## src/rtl/fac_4_dec.sv

```systemverilog
// rtl/fac_4_dec.sv - two-stage elastic decoder recovering a nibble from its 9-bit factor bundle
// Optional saturating bad-bundle counter enabled by FAC_4_DEC_ERRCNT_EN.
module fac_4_dec (
    input  logic       clk,
    input  logic       rst,
    input  logic [8:0] in_q,
    input  logic       in_valid,
    output logic       in_ready,
    output logic [3:0] out_a,
    output logic       out_err,
    output logic       out_valid,
    input  logic       out_ready,
    input  logic       clr_err,
    output logic       err_sticky,
    output logic [7:0] err_cnt
);

    logic [8:0] s1_q;
    logic       s1_valid;
    logic       s1_err;
    logic       s2_valid;
    logic       advance;
    logic       s1_open;
    logic       err_event;

    // Re-derive every parity/sum field from the raw bundle; any disagreement flags it.
    assign s1_err = (s1_q[2]   != (s1_q[1] ^ s1_q[0]))
                  | (s1_q[5]   != (s1_q[4] ^ s1_q[3]))
                  | (s1_q[7:6] != (s1_q[4:3] ^ s1_q[1:0]))
                  | (s1_q[8]   != (s1_q[7] ^ s1_q[6]));

    assign advance   = !s2_valid | out_ready;
    assign s1_open   = !s1_valid | advance;
    assign err_event = advance & s1_valid & s1_err;

    // Reset masks the handshakes so nothing transfers during the reset cycle.
    assign in_ready  = s1_open & !rst;
    assign out_valid = s2_valid & !rst;

    always_ff @(posedge clk) begin
        if (rst) begin
            s1_valid <= 1'b0;
            s1_q     <= 9'd0;
        end else if (s1_open) begin
            s1_valid <= in_valid;
            if (in_valid) begin
                s1_q <= in_q;
            end
        end
    end

    always_ff @(posedge clk) begin
        if (rst) begin
            s2_valid <= 1'b0;
            out_a    <= 4'd0;
            out_err  <= 1'b0;
        end else if (advance) begin
            s2_valid <= s1_valid;
            if (s1_valid) begin
                out_a   <= {s1_q[4:3], s1_q[1:0]};
                out_err <= s1_err;
            end
        end
    end

    always_ff @(posedge clk) begin
        if (rst) begin
            err_sticky <= 1'b0;
        end else if (err_event) begin
            err_sticky <= 1'b1;
        end else if (clr_err) begin
            err_sticky <= 1'b0;
        end
    end

`ifdef FAC_4_DEC_ERRCNT_EN
    // A coinciding clear restarts the count at the new event rather than dropping it.
    always_ff @(posedge clk) begin
        if (rst) begin
            err_cnt <= 8'd0;
        end else if (err_event) begin
            if (clr_err) begin
                err_cnt <= 8'd1;
            end else if (err_cnt != 8'hFF) begin
                err_cnt <= err_cnt + 8'd1;
            end
        end else if (clr_err) begin
            err_cnt <= 8'd0;
        end
    end
`else
    assign err_cnt = 8'h00;
`endif

endmodule

```

## config.mk

```make
export PLATFORM = ihp-sg13g2
export DESIGN_NAME = fac_4_dec
export DESIGN_NICKNAME = d
export VERILOG_FILES = /design/src/rtl/fac_4_dec.sv
export SDC_FILE = /design/constraint.sdc
export NUM_CORES = 1
export LEC_CHECK = 0
export BUFFER_PORTS_ARGS = -buffer_cell sg13g2_buf_2
export CAP_MARGIN = 10
export CORE_AREA = 24 24 87 90
export DETAILED_ROUTE_END_ITERATION = 8
export DIE_AREA = 0 0 111 114
export PLACE_DENSITY_LB_ADDON = 0.08
export SKIP_LAST_GASP = 1
export SLEW_MARGIN = 5
export SYNTH_ARGS = -nofsm -noshare
export SYNTH_HDL_FRONTEND = slang
export SYNTH_SLANG_ARGS = --single-unit
```

## constraint.sdc

```tcl
create_clock -name clk -period 1 [get_ports clk]
set_input_delay 0.05 -clock clk [delete_from_list [all_inputs] [get_ports clk]]
set_output_delay 0.05 -clock clk [all_outputs]
set_load 0.02 [all_outputs]
```

## ihp-sg13g2_excerpts/config.mk

```make
# Some lines of ihp-sg13g2/config.mk
# The design's config.mk overrides what is set with ?=.
export DONT_USE_CELLS += \
sg13g2_lgcp_1 \
sg13g2_sighold \
sg13g2_slgcp_1 \
sg13g2_dfrbp_2
export IO_PLACER_V ?= Metal2
export IO_PLACER_H ?= Metal3
export MIN_ROUTING_LAYER    ?= Metal2
export MAX_ROUTING_LAYER    ?= Metal5
```

## ihp-sg13g2_excerpts/tech.lef

```lef
# Some lines of ihp-sg13g2/lef/sg13g2_tech.lef
LAYER Metal1
  TYPE ROUTING ;
  DIRECTION HORIZONTAL ;
  PITCH 0.42 ;
  WIDTH 0.16 ;
END Metal1
LAYER Metal2
  TYPE ROUTING ;
  DIRECTION VERTICAL ;
  PITCH 0.48 ;
  WIDTH 0.20 ;
END Metal2
LAYER Metal3
  TYPE ROUTING ;
  DIRECTION HORIZONTAL ;
  PITCH 0.42 ;
  WIDTH 0.20 ;
END Metal3
LAYER Metal4
  TYPE ROUTING ;
  DIRECTION VERTICAL ;
  PITCH 0.48 ;
  WIDTH 0.20 ;
END Metal4
LAYER Metal5
  TYPE ROUTING ;
  DIRECTION HORIZONTAL ;
  PITCH 0.42 ;
  WIDTH 0.20 ;
END Metal5
# Some lines of ihp-sg13g2/lef/sg13g2_stdcell.lef
SITE CoreSite
  CLASS CORE ;
  SIZE 0.48 BY 3.78 ;
END CoreSite
```

## ihp-sg13g2_excerpts/setRC.tcl

```tcl
# Some lines of ihp-sg13g2/setRC.tcl
# kohm/um and pF/um, for estimates until the routed wires are extracted.
set_layer_rc -layer Metal2 -resistance 2.53519E-03 -capacitance 1.69121E-04
set_layer_rc -layer Metal3 -resistance 1.54329E-03 -capacitance 1.82832E-04
set_layer_rc -layer Metal4 -resistance 6.31424E-04 -capacitance 1.66454E-04
set_layer_rc -layer Metal5 -resistance 6.84051E-04 -capacitance 8.57431E-05
set_wire_rc -signal -resistance 2.07259E-03 -capacitance 1.73072E-04
set_wire_rc -clock -resistance 2.48603E-03 -capacitance 1.44812E-04
```

## ihp-sg13g2_excerpts/cells.lib

```liberty
/* Excerpt of the cell library that the flow read, with its values unchanged. It holds, for a
   selection of cell families, the type with the most instances after synthesis (run 1). Some cells
   of the worst setup path after layout (run 1) are included. Delay tables are given for some arcs
   of that path. Where several tables fit an arc's edges, the slowest sets its delay; tables that
   set no delay on this path are left out. Everything else is left out. */
/* ihp-sg13g2/lib/sg13g2_stdcell_typ_1p20V_25C.lib */
library (sg13g2_stdcell_typ_1p20V_25C) {
  delay_model : table_lookup;
  capacitive_load_unit (1,pf);
  leakage_power_unit : "1pW";
  time_unit : "1ns";
  voltage_unit : "1V";
  nom_temperature : 25;
  nom_voltage : 1.2;
  operating_conditions (sg13g2_stdcell_typ_1p20V_25C) {
    process : 1;
    temperature : 25;
    voltage : 1.2;
  }
  lu_table_template (TIMING_DELAY_7x7ds1) {
    variable_1 : input_net_transition;
    variable_2 : total_output_net_capacitance;
  }
  cell (sg13g2_a21oi_1) {
    area : 9.072;
    cell_leakage_power : 114.477;
    pin (Y) {
      direction : "output";
      function : "!((A1*A2)+B1)";
    }
    pin (A1) {
      direction : "input";
      capacitance : 0.00301392;
    }
    pin (A2) {
      direction : "input";
      capacitance : 0.00304949;
    }
    pin (B1) {
      direction : "input";
      capacitance : 0.00287829;
    }
  }
  cell (sg13g2_dfrbpq_1) {
    area : 48.9888;
    cell_leakage_power : 510.516;
    pin (Q) {
      direction : "output";
      function : "IQ";
      timing () {
        related_pin : "CLK";
        timing_sense : non_unate;
        timing_type : rising_edge;
        cell_fall (TIMING_DELAY_7x7ds1) {
          index_1 ("0.0186, 0.0966, 0.174, 0.3294, 0.6408, 1.263, 2.5074");
          index_2 ("0.001, 0.0234, 0.039, 0.0648, 0.108, 0.18, 0.3");
          values ( \
            "0.154285, 0.209118, 0.243731, 0.300859, 0.396453, 0.555453, 0.820278", \
            "0.191894, 0.246853, 0.281603, 0.338701, 0.434144, 0.593605, 0.857955", \
            "0.217177, 0.272107, 0.306819, 0.363899, 0.459339, 0.618299, 0.883161", \
            "0.253708, 0.308658, 0.343414, 0.400468, 0.495945, 0.654813, 0.919667", \
            "0.304544, 0.359502, 0.394272, 0.451322, 0.546755, 0.705678, 0.97054", \
            "0.373717, 0.428682, 0.463415, 0.520528, 0.615938, 0.774976, 1.03977", \
            "0.460282, 0.51517, 0.549932, 0.607023, 0.702482, 0.861511, 1.12629" \
          );
        }
      }
    }
    pin (CLK) {
      direction : "input";
      capacitance : 0.00276968;
    }
    pin (D) {
      direction : "input";
      capacitance : 0.00141962;
    }
    pin (RESET_B) {
      direction : "input";
      capacitance : 0.00508666;
    }
    ff (IQ,IQN) {
      clear : "RESET_B'";
      clocked_on : "CLK";
      next_state : "D";
    }
  }
  cell (sg13g2_nand2_1) {
    area : 7.2576;
    cell_leakage_power : 81.2456;
    pin (Y) {
      direction : "output";
      function : "!(A*B)";
    }
    pin (A) {
      direction : "input";
      capacitance : 0.00288593;
    }
    pin (B) {
      direction : "input";
      capacitance : 0.00297812;
    }
  }
  cell (sg13g2_or3_1) {
    area : 12.7008;
    pin (X) {
      direction : "output";
      function : "(A+B+C)";
      timing () {
        related_pin : "B";
        timing_sense : positive_unate;
        timing_type : combinational;
        cell_fall (TIMING_DELAY_7x7ds1) {
          index_1 ("0.0186, 0.0966, 0.174, 0.3294, 0.6408, 1.263, 2.5074");
          index_2 ("0.001, 0.0234, 0.039, 0.0648, 0.108, 0.18, 0.3");
          values ( \
            "0.128107, 0.203094, 0.240933, 0.300179, 0.396809, 0.556906, 0.823261", \
            "0.156272, 0.231527, 0.269774, 0.328907, 0.425563, 0.585704, 0.852069", \
            "0.177169, 0.254006, 0.292505, 0.351961, 0.448708, 0.608977, 0.87564", \
            "0.209146, 0.28931, 0.328312, 0.388304, 0.485781, 0.645965, 0.91237", \
            "0.253286, 0.340232, 0.380473, 0.440705, 0.538595, 0.699444, 0.966367", \
            "0.31122, 0.411361, 0.453286, 0.516435, 0.613602, 0.774322, 1.04102", \
            "0.38955, 0.50993, 0.557556, 0.623937, 0.725409, 0.886033, 1.15326" \
          );
        }
      }
    }
    pin (A) {
      direction : "input";
      capacitance : 0.00259423;
    }
    pin (B) {
      direction : "input";
      capacitance : 0.00252763;
    }
    pin (C) {
      direction : "input";
      capacitance : 0.00240308;
    }
  }
  cell (sg13g2_xor2_1) {
    area : 14.5152;
    pin (X) {
      direction : "output";
      function : "(A^B)";
      timing () {
        related_pin : "A";
        timing_sense : positive_unate;
        timing_type : combinational;
        when : "!B";
        cell_fall (TIMING_DELAY_7x7ds1) {
          index_1 ("0.0186, 0.0966, 0.174, 0.3294, 0.6408, 1.263, 2.5074");
          index_2 ("0.001, 0.0234, 0.039, 0.0648, 0.108, 0.18, 0.3");
          values ( \
            "0.0876569, 0.14919, 0.184604, 0.242274, 0.338195, 0.498148, 0.764441", \
            "0.116582, 0.179129, 0.214719, 0.272396, 0.368409, 0.528318, 0.794548", \
            "0.136023, 0.200303, 0.236138, 0.293985, 0.390034, 0.549977, 0.81617", \
            "0.163493, 0.231387, 0.267732, 0.325972, 0.422253, 0.582286, 0.848592", \
            "0.200369, 0.275194, 0.312101, 0.370525, 0.467085, 0.627113, 0.893646", \
            "0.24492, 0.331652, 0.371307, 0.431074, 0.527331, 0.686868, 0.953072", \
            "0.297372, 0.403567, 0.447461, 0.510673, 0.610219, 0.771022, 1.03849" \
          );
        }
      }
    }
    pin (A) {
      direction : "input";
      capacitance : 0.00574527;
    }
    pin (B) {
      direction : "input";
      capacitance : 0.00513561;
    }
  }
}
```

Word-level counts from Yosys, hierarchy flattened
Index checks and enable logic that the tools add are counted.
{"block": "op_classes", "eq_ne": 4, "muxes": 2, "bitwise_logic": 13, "n_reduce_logical": 6}
{"op": "1-bit bitwise OR", "count": 5}
{"op": "1-bit AND", "count": 4}
{"op": "2-bit AND reduction", "count": 2}
{"op": "1-bit zero test", "count": 3}
{"op": "1-bit inequality test", "count": 3}
{"op": "1-bit bitwise XOR", "count": 3}
{"op": "1-bit 2-to-1 mux", "count": 2}
{"op": "2-bit inequality test", "count": 1}
{"op": "2-bit nonzero test", "count": 1}
{"op": "2-bit bitwise XOR", "count": 1}
{"block": "totals", "regBits": 17, "in_bits": 14, "out_inout_bits": 16, "word_cells": 31}

Depth between registers and ports, before layout
Gate-level depths: netlist (run 1).
{"block": "depth", "ltp_word": 7, "mapped_depth": 5, "depth_no_buf": 4}

Least setup slack after synthesis (run 1)
No wires, ideal clock.
{"block": "synth_path", "path_type": "register -> register", "start": "register s1_q[1]", "end": "register out_err", "setup_time_ps": 127, "t_arrival_ps": 712, "required_time_ps": 873, "path_slack_ps": 161, "path_stages_with_launch": 5, "path_buffers": 0, "period_less_slack_ps": 839, "cell_sequence": "dfrbpq_1 xor2_1 or3_1 a221oi_1 a21oi_1"}
{"block": "synth_between", "elab_chain_cells": 5, "elab_cells_between_ends": 7, "cone_classes": "eq/ne (2); bitwise (5)"}
{"element": "start, declared", "line": "18", "rtl": "logic [8:0] s1_q;"}
{"element": "start signal, assigned", "line": "47", "rtl": "s1_q <= in_q;"}
{"element": "1-bit bitwise XOR", "line": "27", "rtl": "assign s1_err = (s1_q[2] != (s1_q[1] ^ s1_q[0]))"}
{"element": "1-bit inequality test", "line": "27"}
{"element": "1-bit bitwise OR", "line": "28", "rtl": "| (s1_q[5] != (s1_q[4] ^ s1_q[3]))"}
{"element": "1-bit bitwise OR (*)", "line": "29", "rtl": "| (s1_q[7:6] != (s1_q[4:3] ^ s1_q[1:0]))"}
{"element": "1-bit bitwise OR (*)", "line": "30", "rtl": "| (s1_q[8] != (s1_q[7] ^ s1_q[6]));"}
{"element": "end signal, assigned", "line": "61", "rtl": "out_err <= s1_err;"}
{"element": "end, declared", "line": "10", "rtl": "output logic out_err,"}
Mark *: on every way between the ends. The rest lies on a longest branch, timed or not.
A chain may end at the register's enable or synchronous reset.

Worst setup path after layout (run 1)
Same ends and word-level chain as after synthesis.

Cells and area after synthesis (run 1), for the excerpt's cell types
{"cell": "nand2_1", "count": 24, "total_area_um2": 174.2}
{"cell": "dfrbpq_1", "count": 17, "total_area_um2": 832.8}
{"cell": "a21oi_1", "count": 17, "total_area_um2": 154.2}
{"cell": "xor2_1", "count": 4, "total_area_um2": 58.1}
{"cell": "or3_1", "count": 2, "total_area_um2": 25.4}
{"cell": "other types (16)", "count": 35, "total_area_um2": 310.3}
{"cell": "total", "count": 99, "total_area_um2": 1554.9}

Worst setup path after layout (run 1), arc by arc
Extracted parasitics: loads include the wires, and delays are computed at the effective capacitance, not at the whole load.
{"block": "layout_launch", "path_type": "register -> register", "launch_clock_arrival_ns": 0.1865}
{"cell": "dfrbpq_1", "pins": "CLK -> Q", "edge_in_out": "rise -> fall", "wire_delay_in_ns": 0.0000, "in_slew_ns": 0.0571, "load_cap_pF": 0.0208, "cell_delay_ns": 0.2213}
{"cell": "xor2_1", "pins": "A -> X", "edge_in_out": "fall -> fall", "wire_delay_in_ns": 0.0001, "in_slew_ns": 0.0714, "load_cap_pF": 0.0082, "cell_delay_ns": 0.1273}
{"cell": "or3_1", "pins": "B -> X", "edge_in_out": "fall -> fall", "wire_delay_in_ns": 0.0001, "in_slew_ns": 0.0751, "load_cap_pF": 0.0036, "cell_delay_ns": 0.1571}
{"cell": "a221oi_1", "pins": "A2 -> Y", "edge_in_out": "fall -> rise", "wire_delay_in_ns": 0.0000, "in_slew_ns": 0.0357, "load_cap_pF": 0.0081, "cell_delay_ns": 0.1883}
{"cell": "a21oi_1", "pins": "A2 -> Y", "edge_in_out": "rise -> fall", "wire_delay_in_ns": 0.0001, "in_slew_ns": 0.1645, "load_cap_pF": 0.0022, "cell_delay_ns": 0.0955}
{"block": "layout_path_end", "t_arrival_ns": 0.9763, "required_time_ns": 1.0687, "path_slack_ns": 0.0924}

==> results of run 1 <==
cells in the mapped netlist, drive strengths merged, types with 2 or more instances:
library cell	count
nor2b	2
dfrbpq	17
inv	3
xnor2	2
nand3	6
or2	2
a21oi	17
nand2	25
buf	11
xor2	4
or3	2
where the power goes:
| group | total [W] | internal (W) | switching, W |
|---|---|---|---|
| logic | 0.000135 | 0.0000571 | 0.0000782 |
| registers | 0.000969 | 0.000954 | 0.0000152 |
| clock network | 0.000263 | 0.000108 | 0.000155 |
flip-flops by register name, indices dropped and copies added, names as in the netlist:
register    cells
err_sticky      1
s2_valid        1
s1_valid        1
out_a           4
out_err         1
s1_q            9
what timing repair did:
item,CTS,global route
gates resized for setup,0,0
hold endpoints to repair,0,1
hold buffers,0,1
cells by family after synthesis:
| kind of cell | count (synthesis) | share of synthesized area (%) |
|---|---|---|
| and+or+nand+nor | 41 | 22.17 |
| other | 2 | 0.9335 |
| buffers and inverters | 14 | 6.301 |
| DFF | 17 | 53.56 |
| xor gates and xnor gates | 6 | 5.601 |
| AOI/OAI and AO/OA | 19 | 11.44 |
path summary, 6_finish.rpt:
check | from | endpoint
worst max-delay path | s1_q[1] | out_err
worst min-delay path | in_q[1] | s1_q[1]
worst max register to register | s1_q[1] | out_err
worst min register to register | err_sticky | err_sticky
stage by stage:
| step | power (W) | instance area [sq um] | hold slack, ns |
|---|---|---|---|
| after global routing | 0.001430 | 1954 | 0.0004585 |
| after global placement | 0.001114 | 1876 | 0.2097 |
| after CTS | 0.001373 | 1938 | 0.009121 |
| after floorplan | 0.001075 | 1722 | 0.1533 |
| after detailed placement | 0.001117 | 1876 | 0.2103 |
| final | 0.001367 | 1954 | 0.02731 |
worst max-delay path, stage by stage, from the launching register on:
cell and delay (ns):
dfrbpq_1 0.22, xor2_1 0.13, or3_1 0.16, a221oi_1 0.19
a21oi_1 0.10
layout make-up:
class,instances,share of cell area (%)
multi-input combinational,66,31.20
inverter,3,0.8357
tie,25,9.285
clock inverter,3,0.8357
sequential,17,42.62
timing repair buffer,28,12.91
clock buffer,5,2.321
routing by layer:
| metal | track usage, % | vias to the layer above | wire (um) |
|---|---|---|---|
| Metal5 | 0 | - | 0 |
| Metal4 | 0 | 0 | 37 |
| Metal3 | 5.740 | 4 | 1301 |
| Metal2 | 8.446 | 269 | 1515 |
| Metal1 | - | 396 | - |
==> impl_metrics.ini, run 1 <==
[global_route]
grt_use_total_pct = 3.459
overflow = 0
grt_pass1_vias = 717
grt_max_degree = 9
antenna_found_initial = 0
grt_pass1_wl_um = 4485

[critical_path]
required_ns = 1.07
arrival_ns = 0.98
path_max_fanout = 4
r2r_slack_ns = 0.09
worst-r2r-cell-count = 4
worstSetupPathType = register to register
crit_path_start_kind = register
endpoint_kind = register

[clock_network]
cts_buffer_depth = 2
cts_num_sinks = 17
cts_tree = built
cts_buffers = 5
clock_latency_ns = 0.19
htree_num_levels = 2
cts_root_buffer = buf_2
clk_pin_slew_ns = 0.06
cts_setup_buffers = 0

[synthesis]
yosys_warnings = 1
avgSynthCellArea_sq_um = 15.71
synth_top_area_share_pct = 53.56
ys_seq_area_share_pct = 53.56
synthDistinctLibCells = 21
synthTopCellsByArea = dfrbpq_1, nand2_1, a21oi_1
synthFlopType = dfrbpq_1
netlist_area_sq_um = 1555
synth_top_area_cell = dfrbpq_1
synth-seq-cells = 17
synthCells = 99

[cells_and_area]
fill_cells = 232
post-route-util_pct = 51.38
multi_input_area_sq_um = 609.6
synthToLayoutAreaGrowth_pct = 25.67
final_common_cell = buf_2
diodes = 0
final-seq-area_sq_um = 832.8
layout.nets = 160
drive_gt1_share_pct = 19.73
mostFrequentLayoutCells = buf_2, nand2_1, a21oi_1, dfrbpq_1, tiehi
layout.cells.non_filler = 147

[place]
port_buffers = 21
hpwlAfterDp_um = 2334
pre_cts_slack_ns = 0.09471
dp.cells = 138
gp_congestion = 0.5176

[drt]
drt_first_iter_violations = 51
dr_total_vias = 669
avgRoutedWirePerCell_um = 19.41
wl_um = 2854
drc_errors = 0
first_pass_iters = 4
antenna_left = 0
vias_per_cell = 4.551

[die]
std_cell_rows = 16
ios = 30
die_w_um = 111
core_area_sq_um = 3803
start_util_pct = 40.89
die_h_um = 114
design.die.area_sq_um = 12650
nWellTaps = 0

[sta]
hold_viol_final = 0
period_minus_slack_ns = 0.9076
fmax_mhz = 1102
rsz0062_at_grt = false
finalCritPeriodShare_pct = 90.76
worst_pin_slew_ns = 0.1645
setup_viol = 0
layout_setup_ws_ns = 0.09243
setup-tns-final_ns = 0
slew_viol_final = 0
relSlewSlack_pct = 93.44
finClkSkew_ns = 0.006442
drv_fanout = 0

[hold_path]
hp-class = primary input to register
min_path_cells = 3

[power_and_ir_drop]
max-vdd-ir-drop_v = 0.005063
power_leakage_nw = 120.8
power.density_nw_per_um2 = 699.6

[status]
outcome = finished clean

[flow_run]
max_cap_violations = 0
No activity file was read; power rests on OpenSTA's default activity.
==> run 2: changes to the inputs <==
--- a/config.mk
+++ b/config.mk
@@ -10,7 +10,10 @@
 export CORE_AREA = 24 24 87 90
 export DETAILED_ROUTE_END_ITERATION = 8
 export DIE_AREA = 0 0 111 114
+export HOLD_SLACK_MARGIN = 0.03
 export PLACE_DENSITY_LB_ADDON = 0.08
+export RECOVER_POWER = 100
+export SETUP_SLACK_MARGIN = 0.5
 export SKIP_LAST_GASP = 1
 export SLEW_MARGIN = 5
 export SYNTH_ARGS = -nofsm -noshare
==> run 2 against run 1 <==
Against the previous run: clock power about the same; sequential power increased by 0.5%; sequential share of layout area decreased by 7.8 points; first-iteration DRC count increased by 12%; clock skew increased by 0.0021 ns; routed wire length increased by 19%; setup slack improved by 0.024 ns; cell area increased by 24%; combinational power increased by 51%; critical endpoint is now err_sticky; largest cell class unchanged; largest power group unchanged.
==> impl_metrics.ini, run 2 (synthesis results as in run 1) <==
[status]
outcome = finished clean

[clock_network]
cts_buffer_depth = 2
cts_tree = built
clk_pin_slew_ns = 0.06
cts_root_buffer = buf_2
htree_num_levels = 2
clock_latency_ns = 0.20
cts_num_sinks = 17
cts_buffers = 5

[cells_and_area]
max_flop_register = s1_q
largest_reg_flops = 9
final_common_cell = buf_2
layout.nets = 184
largestRegisters = s1_q: 9 flops, out_a: 4 flops
mostFrequentLayoutCells = buf_2, tiehi, buf_1
synthToLayoutAreaGrowth_pct = 55.54
layout.cells.non_filler = 171
diodes = 0
drive_gt1_share_pct = 36.84

[sta]
worst_pin_slew_ns = 0.2358
drv_fanout = 0
layout_setup_ws_ns = 0.1162
setup-tns-final_ns = 0
fmax_mhz = 1132
rsz0062_at_grt = true
setup_viol = 0
holdWs_ns = 0.03016
slew_viol_final = 0
hold_viol_final = 0
finClkSkew_ns = 0.008519
relSlewSlack_pct = 90.60
finalCritPeriodShare_pct = 88.38
period_minus_slack_ns = 0.8838

[critical_path]
path_max_fanout = 4
crit_path_start_kind = register
endpoint_kind = register
required_ns = 1.08
worstSetupPathType = register to register
arrival_ns = 0.96

[die]
die_h_um = 114
ios = 30
die_w_um = 111
start_util_pct = 40.89
std_cell_rows = 16
nWellTaps = 0
core_area_sq_um = 3803
design.die.area_sq_um = 12650

[drt]
drt_first_iter_violations = 57
wl_um = 3407
dr_total_vias = 772
vias_per_cell = 4.515
antenna_left = 0
drc_errors = 0
avgRoutedWirePerCell_um = 19.92
first_pass_iters = 4

[global_route]
grt_use_total_pct = 3.977
grt_pass1_wl_um = 5184
overflow = 0
grt_max_degree = 9
grt_pass1_vias = 824
antenna_found_initial = 0

[place]
hpwlAfterDp_um = 2471
port_buffers = 21
dp.cells = 136
gp_congestion = 0.5177
pre_cts_slack_ns = 0.07838

[power_and_ir_drop]
power_leakage_nw = 97.30
max-vdd-ir-drop_v = 0.003375
power.density_nw_per_um2 = 597.2
p_total_w = 0.001444

[hold_path]
hp-class = primary input to register

[flow_run]
max_cap_violations = 0
## run 2: path summary, 6_finish.rpt
path                            slack (ns)  startpoint  cells after the start          to
worst max-delay path                  0.12     s1_q[4]                      4  err_sticky
worst min-delay path                  0.03     in_q[0]                      3     s1_q[0]
worst max register to register        0.12     s1_q[4]                      4  err_sticky
worst min register to register        0.32     s1_q[5]                      2     s1_q[5]
## run 2: area by class of cell
cell class              instances  area (sq um)
fillers                       220          1384
flip-flops and latches         17         841.9
multi-input cells              66         705.8
repair buffers                 52         611.5
tie cells                      25         181.4
clock buffers                   5         45.36
clock inverters                 3         16.33
inverters                       3         16.33
## run 2: power breakdown
part           total [W]  internal [W]  switching [W]
Combinational   0.000204      0.000104       0.000100
Clock           0.000266      0.000108       0.000158
Sequential      0.000974      0.000957      0.0000163
## run 2: worst max-delay path, stage by stage, from the launching register on
cell and delay [ns]:
dfrbpq_2 0.21, xor2_1 0.11, or3_1 0.15, a221oi_1 0.19, o21ai_1 0.10
## run 2: metrics by stage
stage               instance area (sq um)  utilization, %
floorplan                            1787               -
CTS                                  2330           61.26
detailed placement                   1914           50.33
finish                               2419           63.60
global placement                     1914           50.33
global route                         2419           63.60
## run 2: layer usage
metal / wire [um] / GRT usage (%)
Metal5: 0 / 0
Metal4: 11 / 0
Metal3: 1364 / 5.854
Metal2: 2031 / 10.72
## run 2: what timing repair did
action | in CTS | in global routing
pin swaps | 12 | 5
hold buffers | 1 | 5
hold endpoints to repair | 9 | 9
setup endpoints to repair | 25 | 25
gates resized for setup | 33 | 16
setup buffers | 18 | 3
==> run 3: changes to the inputs <==
--- a/config.mk
+++ b/config.mk
@@ -13,7 +13,7 @@
 export HOLD_SLACK_MARGIN = 0.03
 export PLACE_DENSITY_LB_ADDON = 0.08
 export RECOVER_POWER = 100
-export SETUP_SLACK_MARGIN = 0.5
+export SETUP_SLACK_MARGIN = 0.2
 export SKIP_LAST_GASP = 1
 export SLEW_MARGIN = 5
 export SYNTH_ARGS = -nofsm -noshare
==> run 3 against run 2 <==
Against the previous run: via count shrank 0.91%; sequential share of layout area rose by 1.7 points; power is 2.2% lower; maximum frequency down 0.42%; clock skew is 0.0044 ns lower; critical endpoint is now out_err; highest routed layer unchanged.
==> impl_metrics.ini, run 3 (synthesis results as in run 1) <==
[cells_and_area]
final_common_cell = buf_1
final_cell_area_sq_um = 2310
mostFrequentLayoutCells = buf_1, buf_2, nand2_1
synthToLayoutAreaGrowth_pct = 48.54
diodes = 0
max_flop_register = s1_q
largestRegisters = s1_q: 9 flops, out_a: 4 flops
largest_reg_flops = 9
drive_gt1_share_pct = 20.90
fill_cells = 228
layout.nets = 190
final-seq-area_sq_um = 843.7
multi_input_area_sq_um = 644.1

[sta]
fmax_mhz = 1127
relSlewSlack_pct = 92.99
hold_viol_final = 0
layout_setup_ws_ns = 0.1125
period_minus_slack_ns = 0.8875
setup-tns-final_ns = 0
finalCritPeriodShare_pct = 88.75
setup_viol = 0
rsz0062_at_grt = true
worst_pin_slew_ns = 0.1757
slew_viol_final = 0
drv_fanout = 0
finClkSkew_ns = 0.004113

[place]
port_buffers = 21
dpl_cell_area_sq_um = 1883
gp_congestion = 0.4931
hpwlAfterDp_um = 2337
pre_cts_slack_ns = 0.09647

[die]
die_h_um = 114
core_area_sq_um = 3803
start_util_pct = 40.89
ios = 30
die_w_um = 111
design.die.area_sq_um = 12650
std_cell_rows = 16
nWellTaps = 0

[hold_path]
holdCritStartpoint = clr_err
min_path_cells = 4
hold_end = err_sticky
hp-class = primary input to register

[global_route]
grt_max_degree = 9
metal4_usage_pct = 0
grt_pass1_wl_um = 4780
top_usage_layer = Metal2
grt_use_metal2_pct = 8.947
use_metal3_pct = 5.854
grt_pass1_vias = 795
grt_use_total_pct = 3.599
overflow = 0
antenna_found_initial = 0

[clock_network]
cts_buffers = 5
cts_root_buffer = buf_2
htree_num_levels = 2
clock_latency_ns = 0.18
clk_pin_slew_ns = 0.05
cts_num_sinks = 17
cts_tree = built
cts_buffer_depth = 2

[drt]
antenna_left = 0
first_pass_iters = 4
drc_errors = 0
wl_um = 3093
vias_per_cell = 4.322
dr_total_vias = 765
wl_metal3_um = 1243
metal2_length_um = 1825
wl_metal4_um = 24
avgRoutedWirePerCell_um = 17.47
drt_first_iter_violations = 41

[critical_path]
worstSetupPathType = register to register
worst-r2r-cell-count = 4
r2r_slack_ns = 0.11
required_ns = 1.06
r2r_end = out_err
crit_path_start_kind = register
reg2reg_from = s1_q[4]
endpoint_kind = register
arrival_ns = 0.95
path_max_fanout = 4

[flow_run]
max_cap_violations = 0

[power_and_ir_drop]
max-vdd-ir-drop_v = 0.003434
power.density_nw_per_um2 = 611.4
power_leakage_nw = 102.4

[status]
outcome = finished clean
[run 3: changes by cell type in the layout (fill, tap and decap cells not counted), moves of 2 or more]
| cell | change |
|---|---|
| a21oi_1 | +7 |
| a21oi_2 | -7 |
| buf_1 | +15 |
| buf_2 | -5 |
| buf_4 | -2 |
| buf_8 | -7 |
| dlygate4sd3_1 | +5 |
| nand2_1 | +5 |
| nand2_2 | -5 |
| nor2b_1 | +2 |
| nor2b_2 | -2 |
[run 3: through the flow]
stage,hold slack [ns],util (%),instances,power (W)
6_report,0.05686,60.73,177,0.001412
5_1_grt,0.05186,60.73,177,0.001482
4_1_cts,0.03088,57.01,162,0.001411
3_5_place_dp,0.2182,49.52,138,0.001119
3_3_place_gp,0.2209,49.52,138,0.001118
2_1_floorplan,0.1534,-,122,0.001078
[run 3: timing repair]
item,CTS,global route
gates cloned,0,0
hold buffers,9,2
setup endpoints to repair,15,15
resized for setup,7,18
endpoints found under the hold margin,9,2
setup buffers,7,13
pin swaps,9,11
[run 3: layout make-up]
| class | instances | area share [%] |
|---|---|---|
| clock buffers | 5 | 1.964 |
| clock inverters | 3 | 0.7070 |
| inverters | 3 | 0.7070 |
| multi-input cells | 66 | 27.89 |
| flip-flops and latches | 17 | 36.53 |
| tie cells | 25 | 7.855 |
| repair buffers | 58 | 24.35 |
[run 3: metal layers]
layer / vias up / share of wire [%]
Metal2: 303 / 59
Metal1: 457 / -
Metal4: 0 / 0.78
Metal5: - / 0
Metal3: 5 / 40
[run 3: worst max-delay path by stage]
stage | startpoint | end | slack [ns] | cells past startpoint
6_report | s1_q[4] | out_err | 0.11 | 4
2_1_floorplan | s1_q[1] | out_err | 0.19 | 4
3_3_place_gp | s2_valid | s1_q[7] | 0.10 | 5
3_5_place_dp | s2_valid | s1_q[7] | 0.1 | 5
4_1_cts | s1_q[6] | out_err | 0.12 | 4
5_1_grt | s1_q[4] | out_err | 0.04 | 4
[run 3: where the power goes]
part / switching [W] / internal [W]
combinational: 0.0000934 / 0.0000927
sequential: 0.0000130 / 0.000959
clock: 0.000146 / 0.000108
[run 3: critical path, cell delays in order (launching register included)]
cell and delay [ns]:
dfrbpq_1 0.21, xor2_1 0.12, or3_1 0.15, a221oi_1 0.19, a21oi_1 0.10
